$ cat src/rtl/mem_lsu_pkg.sv
// mem_lsu_pkg: shared encodings for the MEM-stage load/store unit
package mem_lsu_pkg;
  localparam logic [1:0] DM_BYTE = 2'b00, DM_HALFWORD = 2'b01, DM_WORD = 2'b10;
  localparam logic [1:0] RFW_FROM_ALU = 2'b00, RFW_FROM_MEM = 2'b01, RFW_FROM_PC = 2'b10;
  localparam logic ENABLE = 1'b1, DISABLE = 1'b0;
  localparam logic [31:0] DATA_INITIAL = 32'h0000_0000;
  typedef enum logic [1:0] {LSU_IDLE = 2'b00, LSU_BUSY = 2'b01, LSU_DONE = 2'b10} lsu_state_e;
endpackage

$ cat src/rtl/mem_lsu_if.sv
// mem_lsu_if: req/ack data-memory port; master = LSU, slave = memory
//   req/we/addr/be/wdata driven by master, rdata/ack driven by slave
interface mem_lsu_if;
  logic req, we, ack;
  logic [31:0] addr, wdata, rdata;
  logic [3:0] be;
  modport master(output req, we, addr, be, wdata, input rdata, ack);
  modport slave(input req, we, addr, be, wdata, output rdata, ack);
endinterface

$ cat src/rtl/mem_lsu_load_fmt.sv
// lsu_load_fmt: lane-extracts read data by off, then zero/sign-extends byte/half
//   rdata: raw memory word, width/sign: access type, off: addr[1:0], data: result
module lsu_load_fmt
  import mem_lsu_pkg::*;
(
  input  logic [31:0] rdata,
  input  logic [1:0]  width,
  input  logic        sign,
  input  logic [1:0]  off,
  output logic [31:0] data
);
  logic [31:0] sh;
  always_comb begin
    sh = rdata >> {off, 3'b000};
    data = width == DM_BYTE ? {{24{sign & sh[7]}}, sh[7:0]} :
           width == DM_HALFWORD ? {{16{sign & sh[15]}}, sh[15:0]} : sh;
  end
endmodule

$ cat src/rtl/mem_lsu.sv
// mem_lsu: MEM-stage load/store unit with req/ack memory port and registered writeback
//   clk, rst_n (async active-low); in_*: EX/MEM register fields
//   dm: mem_lsu_if master port; mem_stall: pipeline hold
//   mem_RFWe/mem_rfwaddr/mem_rfwdata: writeback/forwarding; bus_err: timeout/trap pulse
//   MISALIGN_TRAP_EN: when defined, misaligned accesses trap instead of being issued
module mem_lsu
  import mem_lsu_pkg::*;
#(
  parameter int TIMEOUT = 16,
  parameter int CNT_W   = 5
) (
  input  logic        clk,
  input  logic        rst_n,
  input  logic        in_valid,
  input  logic [31:0] in_aluout,
  input  logic [31:0] in_wdata,
  input  logic [31:0] in_pc,
  input  logic        in_DMWe,
  input  logic        in_DMsign,
  input  logic [1:0]  in_DMwidth,
  input  logic [3:0]  in_DWea,
  input  logic        in_RFWe,
  input  logic [1:0]  in_RFWsrc,
  input  logic [4:0]  in_rfwaddr,
  mem_lsu_if.master   dm,
  output logic        mem_stall,
  output logic        mem_RFWe,
  output logic [4:0]  mem_rfwaddr,
  output logic [31:0] mem_rfwdata,
  output logic        bus_err
);
  lsu_state_e state;
  logic [CNT_W-1:0] cnt;
  logic [1:0] width, off;
  logic sign, ld;
  logic [4:0] rd;
  logic [31:0] ld_data;
  logic is_mem, mis;
  assign is_mem = in_valid & (in_DMWe | in_RFWsrc == RFW_FROM_MEM);
`ifdef MISALIGN_TRAP_EN
  assign mis = (in_DMwidth == DM_WORD & |in_aluout[1:0]) | (in_DMwidth == DM_HALFWORD & in_aluout[0]);
`else
  assign mis = DISABLE;
`endif
  assign mem_stall = (state == LSU_IDLE & is_mem) | state == LSU_BUSY;
  lsu_load_fmt u_fmt (.rdata(dm.rdata), .width(width), .sign(sign), .off(off), .data(ld_data));
  always_ff @(posedge clk or negedge rst_n)
    if (!rst_n) begin
      state <= LSU_IDLE;
      cnt <= '0;
      dm.req <= DISABLE;
      dm.we <= DISABLE;
      dm.addr <= DATA_INITIAL;
      dm.be <= '0;
      dm.wdata <= DATA_INITIAL;
      width <= DM_BYTE;
      sign <= 1'b0;
      off <= '0;
      ld <= 1'b0;
      rd <= '0;
      mem_RFWe <= DISABLE;
      mem_rfwaddr <= '0;
      mem_rfwdata <= DATA_INITIAL;
      bus_err <= 1'b0;
    end else begin
      bus_err <= 1'b0;
      mem_RFWe <= DISABLE;
      case (state)
        LSU_IDLE: begin
          cnt <= '0;
          if (is_mem) begin
            // a trapped access skips BUSY so the bus never sees it
            state <= mis ? LSU_DONE : LSU_BUSY;
            dm.req <= !mis;
            bus_err <= mis;
            dm.we <= in_DMWe;
            dm.addr <= {in_aluout[31:2], 2'b00};
            dm.be <= 4'(in_DWea << in_aluout[1:0]);
            dm.wdata <= in_wdata << {in_aluout[1:0], 3'b000};
            width <= in_DMwidth;
            sign <= in_DMsign;
            off <= in_aluout[1:0];
            ld <= !in_DMWe & in_RFWe;
            rd <= in_rfwaddr;
          end else if (in_valid) begin
            mem_RFWe <= in_RFWe & |in_rfwaddr;
            mem_rfwaddr <= in_rfwaddr;
            mem_rfwdata <= in_RFWsrc == RFW_FROM_PC ? in_pc : in_aluout;
          end
        end
        LSU_BUSY: begin
          cnt <= cnt + 1'b1;
          if (dm.ack) begin
            state <= LSU_DONE;
            dm.req <= DISABLE;
            mem_RFWe <= ld & |rd;
            mem_rfwaddr <= rd;
            mem_rfwdata <= ld_data;
          end else if (cnt == CNT_W'(TIMEOUT - 1)) begin
            state <= LSU_DONE;
            dm.req <= DISABLE;
            bus_err <= 1'b1;
          end
        end
        default: state <= LSU_IDLE;
      endcase
    end
endmodule

$ cat src/flat_wrapper.sv
// flat-port wrapper written by rule: the top's interface ports become plain ports
module mem_lsu_flat import mem_lsu_pkg::*;
#(
  parameter int TIMEOUT = 16,
  parameter int CNT_W   = 5
)
  (clk, rst_n, in_valid, in_aluout, in_wdata, in_pc, in_DMWe, in_DMsign, in_DMwidth, in_DWea, in_RFWe, in_RFWsrc, in_rfwaddr, mem_stall, mem_RFWe, mem_rfwaddr, mem_rfwdata, bus_err, dm_req, dm_we, dm_addr, dm_be, dm_wdata, dm_rdata, dm_ack);
  mem_lsu_if dm_i ();
  input  logic clk;
  input  logic rst_n;
  input  logic in_valid;
  input  logic [31:0] in_aluout;
  input  logic [31:0] in_wdata;
  input  logic [31:0] in_pc;
  input  logic in_DMWe;
  input  logic in_DMsign;
  input  logic [1:0] in_DMwidth;
  input  logic [3:0] in_DWea;
  input  logic in_RFWe;
  input  logic [1:0] in_RFWsrc;
  input  logic [4:0] in_rfwaddr;
  output logic mem_stall;
  output logic mem_RFWe;
  output logic [4:0] mem_rfwaddr;
  output logic [31:0] mem_rfwdata;
  output logic bus_err;
  output wire logic [$bits(dm_i.req)-1:0] dm_req;
  output wire logic [$bits(dm_i.we)-1:0] dm_we;
  output wire logic [$bits(dm_i.addr)-1:0] dm_addr;
  output wire logic [$bits(dm_i.be)-1:0] dm_be;
  output wire logic [$bits(dm_i.wdata)-1:0] dm_wdata;
  input wire logic [$bits(dm_i.rdata)-1:0] dm_rdata;
  input wire logic [$bits(dm_i.ack)-1:0] dm_ack;
  assign dm_req = dm_i.req;
  assign dm_we = dm_i.we;
  assign dm_addr = dm_i.addr;
  assign dm_be = dm_i.be;
  assign dm_wdata = dm_i.wdata;
  assign dm_i.rdata = dm_rdata;
  assign dm_i.ack = dm_ack;
  mem_lsu #(.TIMEOUT(TIMEOUT), .CNT_W(CNT_W)) u_core (.clk(clk), .rst_n(rst_n), .in_valid(in_valid), .in_aluout(in_aluout), .in_wdata(in_wdata), .in_pc(in_pc), .in_DMWe(in_DMWe), .in_DMsign(in_DMsign), .in_DMwidth(in_DMwidth), .in_DWea(in_DWea), .in_RFWe(in_RFWe), .in_RFWsrc(in_RFWsrc), .in_rfwaddr(in_rfwaddr), .dm(dm_i), .mem_stall(mem_stall), .mem_RFWe(mem_RFWe), .mem_rfwaddr(mem_rfwaddr), .mem_rfwdata(mem_rfwdata), .bus_err(bus_err));
endmodule
$ cat config.mk
export PLATFORM = asap7
export DESIGN_NAME = mem_lsu_flat
export DESIGN_NICKNAME = d
export VERILOG_FILES = /design/src/rtl/mem_lsu_pkg.sv /design/src/rtl/mem_lsu_if.sv /design/src/rtl/mem_lsu_load_fmt.sv /design/src/rtl/mem_lsu.sv /design/src/flat_wrapper.sv
export SDC_FILE = /design/constraint.sdc
export NUM_CORES = 1
export LEC_CHECK = 0
export BUFFER_PORTS_ARGS = -buffer_cell BUFx4_ASAP7_75t_R
export CORE_UTILIZATION = 59
export CORNER = WC
export CTS_BUF_LIST = BUFx8_ASAP7_75t_R
export DETAILED_ROUTE_END_ITERATION = 8
export GPL_ROUTABILITY_DRIVEN = 0
export PLACE_DENSITY = 0.95
export REMOVE_ABC_BUFFERS = 1
export SYNTH_ARGS = -nofsm -noshare
export SYNTH_HDL_FRONTEND = slang
export SYNTH_SLANG_ARGS = --single-unit
export TNS_END_PERCENT = 1
$ cat constraint.sdc
# times in ps, capacitances in fF
create_clock -name clk -period 1002 [get_ports clk]
set_input_delay 200.4 -clock clk [delete_from_list [all_inputs] [get_ports clk]]
set_output_delay 200.4 -clock clk [all_outputs]
set_load 2 [all_outputs]
==> results of run 1 <==
[final cells by class]
class	instances	area, µm²	share of cell area [%]
sequential	125	47.4	32.5
multi-input combinational	518	52.6	36.0
clock buffer	19	3.32	2.28
tie	127	5.55	3.81
tap	100	2.92	2.00
inverter	141	6.20	4.25
timing repair buffer	267	27.0	18.5
clock inverter	13	0.904	0.620
[sequential cells by signal, summed over array words and instances, names as in the netlist, 2 cells and up]
name	count
u_core.mem_rfwdata	32
u_core.dm.addr	30
u_core.dm.wdata	32
u_core.off	2
u_core.dm.be	4
u_core.mem_rfwaddr	5
u_core.state	2
u_core.rd	5
u_core.width	2
u_core.cnt	5
[power groups by stage]
stage | combinational (W) | clock [W] | sequential [W]
6_report | 0.000366 | 0.0000991 | 0.000213
5_1_grt | 0.000382 | 0.000103 | 0.000216
4_1_cts | 0.000365 | 0.0000993 | 0.000213
3_5_place_dp | 0.000363 | 0 | 0.000215
3_3_place_gp | 0.000359 | 0 | 0.000214
2_1_floorplan | 0.000227 | 0 | 0.000218
[per-stage QoR]
| step | util (%) | cells | hold WS, ps | cell area [µm²] | setup WS (ps) |
|---|---|---|---|---|---|
| after floorplan | - | 911 | 78.8 | 112 | 100 |
| after global placement | 76.5 | 1278 | 81.7 | 142 | 287 |
| after detailed placement | 76.5 | 1278 | 82.4 | 142 | 285 |
| after CTS | 78.7 | 1310 | 82.3 | 146 | 284 |
| after global routing | 78.7 | 1310 | 85.3 | 146 | 268 |
| final | 78.7 | 1310 | 81.8 | 146 | 275 |
[kinds of logic (layout without fill, tap and decap cells)]
| group | count (synthesis) | in the layout | synth area share (%) |
|---|---|---|---|
| compound gates | 336 | 336 | 32.7 |
| buf+inv | 210 | 440 | 10.3 |
| flops | 125 | 125 | 42.5 |
| other cells | 2 | 127 | 0.0785 |
| simple gates | 182 | 182 | 14.5 |
[how the worst min path moves through the flow]
stage	slack, ps	startpoint	end	cells after the start
2_1_floorplan	79	u_core.dm.wdata[24]$_DFFE_PN0P_	u_core.dm.wdata[24]$_DFFE_PN0P_	1
3_3_place_gp	82	u_core.dm.wdata[29]$_DFFE_PN0P_	u_core.dm.wdata[29]$_DFFE_PN0P_	1
3_5_place_dp	82	u_core.dm.wdata[29]$_DFFE_PN0P_	u_core.dm.wdata[29]$_DFFE_PN0P_	1
4_1_cts	82	u_core.dm.wdata[29]$_DFFE_PN0P_	u_core.dm.wdata[29]$_DFFE_PN0P_	1
5_1_grt	85	u_core.dm.wdata[25]$_DFFE_PN0P_	u_core.dm.wdata[25]$_DFFE_PN0P_	1
6_report	82	u_core.dm.wdata[29]$_DFFE_PN0P_	u_core.dm.wdata[29]$_DFFE_PN0P_	1
[cell usage after synthesis (all sizes together)]
| master | instances | area share [%] |
|---|---|---|
| AO21 | 144 | 11 |
| INV | 141 | 5.6 |
| DFFASRHQN | 125 | 43 |
| AND3 | 75 | 5.9 |
| BUF | 69 | 4.7 |
| AO22 | 51 | 6.2 |
| AND2 | 45 | 3.6 |
| OA21 | 36 | 3.3 |
| OA211 | 31 | 3.2 |
| OAI21 | 29 | 3.0 |
| NAND2 | 27 | 2.1 |
| AOI21 | 15 | 1.6 |
| OR3 | 12 | 0.94 |
| AO221 | 10 | 1.3 |
| AO32 | 9 | 0.94 |
| AOI211 | 9 | 1.4 |
| OR2 | 9 | 0.71 |
| NOR2 | 7 | 0.55 |
| AND4 | 3 | 0.27 |
| OR4 | 2 | 0.18 |
| AND5 | 1 | 0.10 |
| AO211 | 1 | 0.21 |
| OAI22 | 1 | 0.13 |
| OR5 | 1 | 0.10 |
| TIEHI | 1 | 0.039 |
| TIELO | 1 | 0.039 |
[routing by layer]
metal / global-route usage, % / vias up / routed length, µm
M1: - / 3491 / -
M4: 6.40 / 175 / 525
M6: 0 / 0 / 0
M5: 5.16 / 2 / 178
M3: 27.1 / 940 / 1350
M2: 31.4 / 5030 / 859
M7: 0 / - / 0
[worst register-to-register path: cells and delay by family (launching register included)]
| kind | cells | stage delay, ps |
|---|---|---|
| buffers and inverters | 2 | 224 |
| and+or+nand+nor | 2 | 196 |
| DFF | 1 | 141 |
| AOI/OAI and AO/OA | 1 | 63 |
==> flow_metrics.env, run 1 <==
export IMPL_status="finished clean"
export IMPL_root_buffer="BUFx8"
export IMPL_ys_ff_latch=125
export IMPL_holdBufCountCts=0
export IMPL_yosysSeqAreaShare_pct=42.5
export IMPL_fin_tns_setup_ps=0
export IMPL_cts_sinks=125
export IMPL_avgSynthCellArea_um2=0.130
export IMPL_antenna_cells=0
export IMPL_rr_worst_depth=5
export IMPL_drtIter0Drc=348
export IMPL_syn_area_um2=111
export IMPL_grt_pass1_vias=8817
export IMPL_initial_core_util_pct=60.2
export IMPL_io_buffers=255
export IMPL_grt_max_degree=75
export IMPL_fin_crit_ps=727
export IMPL_p_int_w=0.000428
export IMPL_cp_slowest_cell="OAI21x1"
export IMPL_tightest_slew_ps=275
export IMPL_dieArea_um2=248
export IMPL_finalWirelength_um=2910
export IMPL_wire_per_inst_um=2.22
export IMPL_ctsHtreeMaxLevel=4
export IMPL_dp_hpwl_um=2170
export IMPL_critPathLaunchType="primary input"
export IMPL_first_pass_iters=4
export IMPL_layout_common_cells="BUFx4, AO21x1, INVx1"
export IMPL_overflow=0
export IMPL_num_vias=9638
export IMPL_vias_per_cell=7.36
export IMPL_hp_class="flop to flop"
export IMPL_cp_end_kind="primary output"
export IMPL_grt_pass1_wl_um=4470
export IMPL_cts_buffers=17
export IMPL_leakage_nw=1520
export IMPL_cts_setup_buffers=0
export IMPL_max_cap_violations=0
export IMPL_clock_power_share_pct=14.6
export IMPL_vdd_drop_max_v=0.00145
export IMPL_finalPower_w=0.000678
export IMPL_fill_cells=924
export IMPL_synth_warnings=1
export IMPL_crit_start="in_RFWsrc[1]"
export IMPL_r2r_slack_ps=349
export IMPL_slew_headroom_pct=14.0
export IMPL_crit_fanout=35
export IMPL_fin_nets=1345
export IMPL_path_depth=5
export IMPL_drc=0
export IMPL_cts_resized=0
export IMPL_layout_commonest_cell="BUFx4"
export IMPL_post_route_period_util_pct=72.5
export IMPL_rsz0062_at_grt="false"
export IMPL_setup_viol=0
export IMPL_p_seq_share_pct=31.4
export IMPL_core_area_um2=185
export IMPL_final_antenna_net_count=0
export IMPL_cpPeakStageDelay_ps=115
export IMPL_dieWidth_um=15.7
export IMPL_setup_worst_path_end="mem_stall"
export IMPL_required_ps=802
export IMPL_p_comb_share_pct=53.9
export IMPL_synth_distinct_cells=33
export IMPL_regToRegEndpoint="u_core.dm.wdata[20]$_DFFE_PN0P_"
export IMPL_area_growth_pct=30.8
export IMPL_path_class="primary input to primary output"
export IMPL_drive_gt1_share_pct=36.4
export IMPL_regToRegStartpoint="u_core.state[1]$_DFFE_PN0P_"
export IMPL_switching_share_pct=36.7
export IMPL_power_density_mw_per_mm2=4650
export IMPL_p_switching_w=0.000249
export IMPL_clock_path_buffers=2
export IMPL_path_common_cell="BUFx4"
export IMPL_hold_viol_final=0
export IMPL_grt_util_all_layers_pct=14.2
export IMPL_die_h_um=15.7
export IMPL_insertion_delay_ps=89
export IMPL_arrival_ps=526
export IMPL_fmax_mhz=1380
export IMPL_path_clk_slew_ps=22
export IMPL_path_delay_family="compound AO/OA/AOI/OAI gates"
export IMPL_rows=50
export IMPL_cts_tree="built"
export IMPL_fin_skew_ps=5.17
export IMPL_synthCells=855
export IMPL_path_cells="BUFx4 > OAI21x1 > AND2x2 > OA21x2 > BUFx4"
export IMPL_crit_buf_inv=2
export IMPL_slew_violations=0
export IMPL_io_pins=258
Power figures use the tool's default switching activity.
==> inputs of run 2 (changes only) <==
--- a/config.mk
+++ b/config.mk
@@ -5,13 +5,14 @@
 export SDC_FILE = /design/constraint.sdc
 export NUM_CORES = 1
 export LEC_CHECK = 0
+export ABC_AREA = 1
 export BUFFER_PORTS_ARGS = -buffer_cell BUFx4_ASAP7_75t_R
-export CORE_UTILIZATION = 59
+export CORE_UTILIZATION = 55
 export CORNER = WC
 export CTS_BUF_LIST = BUFx8_ASAP7_75t_R
 export DETAILED_ROUTE_END_ITERATION = 8
 export GPL_ROUTABILITY_DRIVEN = 0
-export PLACE_DENSITY = 0.95
+export PLACE_DENSITY = 0.89
 export REMOVE_ABC_BUFFERS = 1
 export SYNTH_ARGS = -nofsm -noshare
 export SYNTH_HDL_FRONTEND = slang
==> constraint.sdc (replaced) <==
# times in ps, capacitances in fF
create_clock -name clk -period 700 [get_ports clk]
set_input_delay 140 -clock clk [delete_from_list [all_inputs] [get_ports clk]]
set_output_delay 140 -clock clk [all_outputs]
set_load 2 [all_outputs]
==> run 2 against run 1 <==
Compared with the run above:
- sequential power increased by 50%
- core utilization decreased by 6.4 points
- total power increased by 56%
- register-to-register slack got worse by 180 ps
- global-route usage decreased by 1.8 points
- critical endpoint unchanged
- largest cell class unchanged
==> flow_metrics.env, run 2 <==
export IMPL_tightest_slew_ps=266
export IMPL_dieArea_um2=279
export IMPL_synth_top_area_share_pct=39.9
export IMPL_avgSynthCellArea_um2=0.126
export IMPL_fill_cells=1096
export IMPL_route_m3_wl_um=1300
export IMPL_p_comb_share_pct=55.5
export IMPL_layout_common_cells="BUFx4, INVx1, NOR2x1"
export IMPL_critPathLaunchType="flop"
export IMPL_reg_top3="u_core.dm.wdata: 32 flops, u_core.mem_rfwdata: 32 flops, u_core.dm.addr: 30 flops"
export IMPL_yosysTopAreaCell="DFFASRHQNx1"
export IMPL_path_cells="NAND3x1 > NOR2x1 > NOR2x1 > INVx1 > BUFx4"
export IMPL_grt_pass1_vias=8983
export IMPL_dieWidth_um=16.7
export IMPL_drc=0
export IMPL_rows=54
export IMPL_die_h_um=16.7
export IMPL_fmax_mhz=1740
export IMPL_initial_core_util_pct=55.6
export IMPL_antenna_cells=0
export IMPL_clock_path_buffers=2
export IMPL_yosys_most_used_dff="DFFASRHQNx1"
export IMPL_cts_sinks=125
export IMPL_root_buffer="BUFx8"
export IMPL_cts_resized=0
export IMPL_slew_headroom_pct=16.9
export IMPL_max_cap_violations=0
export IMPL_ys_top_cells_by_count="INVx1, NOR2x1, AO21x1, DFFASRHQNx1, NAND2x1"
export IMPL_synth_distinct_cells=33
export IMPL_hold_slack_ps=70.6
export IMPL_vias_per_cell=6.62
export IMPL_path_class="flop to primary output"
export IMPL_switching_share_pct=40.5
export IMPL_async_flop_share_pct=100
export IMPL_synthCells=942
export IMPL_dp_hpwl_um=2180
export IMPL_status="finished clean"
export IMPL_holdBufCountCts=0
export IMPL_ctsHtreeMaxLevel=4
export IMPL_syn_area_um2=119
export IMPL_cts_buffers=17
export IMPL_hp_class="primary input to async pin"
export IMPL_wire_per_inst_um=1.98
export IMPL_layout_commonest_cell="BUFx4"
export IMPL_path_common_cell="NOR2x1"
export IMPL_crit_fanout=5
export IMPL_insertion_delay_ps=90
export IMPL_rsz0062_at_grt="false"
export IMPL_yosysMostFrequentCell="INVx1"
export IMPL_arrival_ps=433
export IMPL_setup_viol=0
export IMPL_fin_tns_setup_ps=0
export IMPL_cp_slowest_cell="DFFASRHQNx1"
export IMPL_grt_max_degree=75
export IMPL_post_route_period_util_pct=81.9
export IMPL_drt_m2_wl_um=912
export IMPL_placed_cells=1382
export IMPL_path_clk_slew_ps=24
export IMPL_drive_gt1_share_pct=32.6
export IMPL_p_seq_share_pct=30.1
export IMPL_grt_util_all_layers_pct=12.4
export IMPL_yosysSeqAreaShare_pct=39.9
export IMPL_num_vias=9366
export IMPL_final_antenna_net_count=0
export IMPL_power_density_mw_per_mm2=6870
export IMPL_leakage_nw=1600
export IMPL_finalWirelength_um=2800
export IMPL_slew_violations=0
export IMPL_first_pass_iters=4
export IMPL_required_ps=560
export IMPL_core_area_um2=213
export IMPL_hold_viol_final=0
export IMPL_fin_skew_ps=6.26
export IMPL_instances_no_fill=1414
export IMPL_synthTopCellsByArea="DFFASRHQNx1, NOR2x1, AO21x1"
export IMPL_drtIter0Drc=188
export IMPL_vdd_drop_max_v=0.00219
export IMPL_p_int_w=0.000630
export IMPL_dr_wl_m4_um=415
export IMPL_overflow=0
export IMPL_cts_setup_buffers=0
export IMPL_cp_end_kind="primary output"
export IMPL_ys_ff_latch=125
export IMPL_fin_crit_ps=573
export IMPL_io_pins=258
export IMPL_cpPeakStageDelay_ps=134
export IMPL_fin_nets=1441
export IMPL_cts_tree="built"
export IMPL_clock_power_share_pct=14.4
export IMPL_grt_pass1_wl_um=4450
export IMPL_p_switching_w=0.000429
export IMPL_io_buffers=255
export IMPL_synth_warnings=1
export IMPL_area_growth_pct=30.1
-- run 2: cell count changes in the layout (fill, tap and decap cells not counted), sizes merged, moves of 9 or more --
| cell | before | now |
|---|---|---|
| OR3 | 12 | 2 |
| OR2 | 9 | 0 |
| AO21 | 144 | 126 |
| AO22 | 51 | 1 |
| OAI21 | 29 | 54 |
| NAND2 | 27 | 79 |
| AOI21 | 15 | 51 |
| OA211 | 31 | 1 |
| AND2 | 45 | 75 |
| AND3 | 75 | 2 |
| OAI22 | 1 | 23 |
| NOR2 | 7 | 137 |
| AO221 | 10 | 0 |
-- run 2: kinds of logic after synthesis --
logic type	count (synthesis)	synth area share, %
AOI/OAI and AO/OA	307	27.8
and+or+nand+nor	298	22.2
buffers and inverters	207	9.66
DFF	125	39.9
xor gates and xnor gates	3	0.405
other	2	0.0737
-- run 2: path summary, 6_finish.rpt --
path	endpoint	startpoint	slack, ps	cells past startpoint
min in group clk	u_core.mem_rfwdata[7]$_DFFE_PN0P_	u_core.mem_rfwdata[7]$_DFFE_PN0P_	83	1
hold / removal	u_core.dm.addr[27]$_DFFE_PN0P_	rst_n	71	1
hold reg to reg	u_core.mem_rfwdata[7]$_DFFE_PN0P_	u_core.mem_rfwdata[7]$_DFFE_PN0P_	83	1
max in group asynchronous	u_core.mem_rfwdata[1]$_DFFE_PN0P_	rst_n	437	2
setup reg to reg	u_core.mem_rfwaddr[2]$_DFFE_PN0P_	u_core.state[1]$_DFFE_PN0P_	165	7
setup / recovery	mem_stall	u_core.state[1]$_DFFE_PN0P_	127	5
-- run 2: final cells by class --
type	count	area [µm²]	share of cell area, %
clock buffer	20	3.50	2.27
sequential	125	47.4	30.7
timing repair buffer	271	27.6	17.9
tie	127	5.55	3.60
tap	108	3.15	2.04
multi-input combinational	608	59.7	38.7
clock inverter	12	1.06	0.690
inverter	143	6.40	4.15
-- run 2: power by group through the flow --
stage / sequential, W / clock, W / combinational [W]
floorplan: 0.000321 / 0 / 0.000422
global placement: 0.000321 / 0 / 0.000581
detailed placement: 0.000323 / 0 / 0.000588
CTS: 0.000320 / 0.000154 / 0.000590
global route: 0.000324 / 0.000160 / 0.000616
finish: 0.000320 / 0.000153 / 0.000588
-- run 2: per-layer routing --
| layer | global-route usage [%] | share of wire [%] | up-vias |
|---|---|---|---|
| M7 | 0 | 0 | - |
| M6 | 0 | 0 | 0 |
| M5 | 4.85 | 6.1 | 4 |
| M4 | 6.06 | 15 | 160 |
| M3 | 23.8 | 46 | 709 |
| M2 | 26.5 | 33 | 4932 |
| M1 | - | - | 3561 |
-- run 2: critical path, delay by kind of cell (launching register included) --
kind	cells	cell delay (ps)
buf+inv	2	62
simple gates	3	147
flops	1	134
-- run 2: through the flow --
step / setup WS, ps / util, % / power, W / area, µm²
after floorplan: -767 / - / 0.000743 / 119
after global placement: 165 / 70.2 / 0.000902 / 150
after detailed placement: 157 / 70.2 / 0.000910 / 150
after CTS: 126 / 72.3 / 0.00106 / 154
after global routing: 112 / 72.3 / 0.00110 / 154
final: 127 / 72.3 / 0.00106 / 154
==> inputs of run 3 (changes only) <==
--- a/config.mk
+++ b/config.mk
@@ -5,7 +5,7 @@
 export SDC_FILE = /design/constraint.sdc
 export NUM_CORES = 1
 export LEC_CHECK = 0
-export ABC_AREA = 1
+export ABC_AREA = 0
 export BUFFER_PORTS_ARGS = -buffer_cell BUFx4_ASAP7_75t_R
 export CORE_UTILIZATION = 55
 export CORNER = WC
==> constraint.sdc (replaced) <==
# times in ps, capacitances in fF
create_clock -name clk -period 530 [get_ports clk]
set_input_delay 106 -clock clk [delete_from_list [all_inputs] [get_ports clk]]
set_output_delay 106 -clock clk [all_outputs]
set_load 2 [all_outputs]
==> run 3 against run 2 <==
Compared with the run above:
- core utilization increased by 1.8 points
- non-clock buffer count increased by 16
- worst hold slack got worse by 31 ps
- sequential power increased by 25%
- global-route usage increased by 1.4 points
- setup slack got worse by 74 ps
- critical endpoint is now u_core.dm.wdata[19]$_DFFE_PN0P_
- largest power group unchanged
==> flow_metrics.env, run 3 (synthesized netlist as in run 1, its figures left out) <==
export IMPL_drtIter0Drc=248
export IMPL_cts_buffers=17
export IMPL_utilization_pct=74.2
export IMPL_post_route_period_util_pct=89.9
export IMPL_finalWorstSetupSlack_ps=53.3
export IMPL_finalPower_w=0.00129
export IMPL_grt_max_degree=66
export IMPL_area_growth_pct=32.7
export IMPL_dr_wl_m4_um=503
export IMPL_leakage_nw=1560
export IMPL_hp_class="primary input to async pin"
export IMPL_wire_per_inst_um=2.24
export IMPL_rows=52
export IMPL_grt_pass1_vias=8907
export IMPL_drc=0
export IMPL_finalWirelength_um=2990
export IMPL_path_cells="AND3x2 > BUFx3 > AND2x2 > BUFx3 > OA21x2"
export IMPL_route_m3_wl_um=1390
export IMPL_ctsHtreeMaxLevel=4
export IMPL_overflow=0
export IMPL_cp_slowest_cell="DFFASRHQNx1"
export IMPL_fill_cells=1031
export IMPL_path_common_cell="BUFx3"
export IMPL_drt_m2_wl_um=924
export IMPL_insertion_delay_ps=89
export IMPL_vdd_drop_max_v=0.00302
export IMPL_crit_start="u_core.state[0]$_DFFE_PN0P_"
export IMPL_fmax_mhz=2100
export IMPL_status="finished clean"
export IMPL_crit_fanout=38
export IMPL_reg_top3="u_core.dm.wdata: 32 flops, u_core.mem_rfwdata: 32 flops, u_core.dm.addr: 30 flops"
export IMPL_holdBufCountCts=0
export IMPL_regToRegStartpoint="u_core.state[0]$_DFFE_PN0P_"
export IMPL_core_area_um2=199
export IMPL_final_antenna_net_count=0
export IMPL_path_class="flop to flop"
export IMPL_dieWidth_um=16.2
export IMPL_cts_tree="built"
export IMPL_die_h_um=16.2
export IMPL_hold_slack_ps=39.5
export IMPL_fin_skew_ps=5.29
export IMPL_hold_viol_final=0
export IMPL_first_pass_iters=4
export IMPL_fin_nets=1365
export IMPL_fin_tns_setup_ps=0
export IMPL_pre_cts_ws_ps=30.0
export IMPL_arrival_ps=534
export IMPL_slew_headroom_pct=30.2
export IMPL_layout_common_cells="BUFx4, AO21x1, INVx1"
export IMPL_cp_end_kind="flop"
export IMPL_setup_viol=0
export IMPL_cts_setup_buffers=0
export IMPL_tightest_slew_ps=223
export IMPL_vias_per_cell=7.28
export IMPL_cts_resized=0
export IMPL_dp_hpwl_um=2250
export IMPL_critPathLaunchType="flop"
export IMPL_fin_crit_ps=477
export IMPL_max_cap_violations=0
export IMPL_rsz0062_at_grt="false"
export IMPL_dieArea_um2=264
export IMPL_num_vias=9717
export IMPL_path_clk_slew_ps=23
export IMPL_slew_violations=0
export IMPL_cts_sinks=125
export IMPL_io_pins=258
export IMPL_cpPeakStageDelay_ps=98
export IMPL_r2r_slack_ps=53
export IMPL_initial_core_util_pct=55.9
export IMPL_clock_path_buffers=2
export IMPL_grt_util_all_layers_pct=13.7
export IMPL_power_density_mw_per_mm2=8730
export IMPL_io_buffers=255
export IMPL_grt_pass1_wl_um=4620
export IMPL_antenna_cells=0
export IMPL_required_ps=587
export IMPL_drive_gt1_share_pct=37.4
export IMPL_layout_commonest_cell="BUFx4"
export IMPL_root_buffer="BUFx8"
## run 3: changes by cell type in the layout (fill, tap and decap cells not counted), sizes merged, moves of 25 or more
cell | before | now
AND3 | 2 | 75
NOR2 | 137 | 7
AOI21 | 51 | 15
NAND2 | 79 | 27
AO22 | 1 | 51
OA211 | 1 | 31
AND2 | 75 | 45
OAI21 | 54 | 29
## run 3: critical path: cells and delay by family, from the launching register on
| family | cells | cell delay, ps |
|---|---|---|
| compound gates | 1 | 58 |
| buf+inv | 2 | 162 |
| flops | 1 | 98 |
| simple gates | 2 | 115 |
## run 3: layer usage
layer  up-vias  GRT usage, %  part of all wire [%]
M3         935          26.7                    46
M1        3531             -                     -
M6           0             0                     0
M4         169          5.84                    17
M7           -             0                     0
M5           0          4.90                   5.8
M2        5082          30.1                    31
## run 3: power by group
group | leakage [nW] | internal [W] | switching, W
logic | 1200 | 0.000361 | 0.000341
registers | 283 | 0.000354 | 0.0000471
clock network | 75.4 | 0.000101 | 0.0000867
total | 1560 | 0.000816 | 0.000475
## run 3: layout make-up
type,instances,area (µm²),area share [%]
inverters,141,6.20,4.19
repair buffers,287,28.9,19.6
tie cells,127,5.55,3.76
clock inverters,13,0.904,0.611
flip-flops and latches,125,47.4,32.0
clock buffers,19,3.32,2.25
multi-input cells,518,52.6,35.5
well taps,104,3.03,2.05
## run 3: metrics by stage
| stage | instances | area, µm² |
|---|---|---|
| 6_report | 1334 | 148 |
| 3_3_place_gp | 1302 | 144 |
| 4_1_cts | 1334 | 148 |
| 3_5_place_dp | 1302 | 144 |
| 2_1_floorplan | 911 | 112 |
| 5_1_grt | 1334 | 148 |
## run 3: final timing paths
| check | to | cells after the start |
|---|---|---|
| max | u_core.dm.wdata[19]$_DFFE_PN0P_ | 5 |
| min | u_core.dm.req$_DFFE_PN0P_ | 1 |
| max reg2reg | u_core.dm.wdata[19]$_DFFE_PN0P_ | 5 |
| min reg2reg | u_core.dm.be[1]$_DFFE_PN0P_ | 1 |
| max in group asynchronous | u_core.dm.addr[9]$_DFFE_PN0P_ | 2 |
| min in group clk | u_core.dm.be[0]$_DFFE_PN0P_ | 2 |
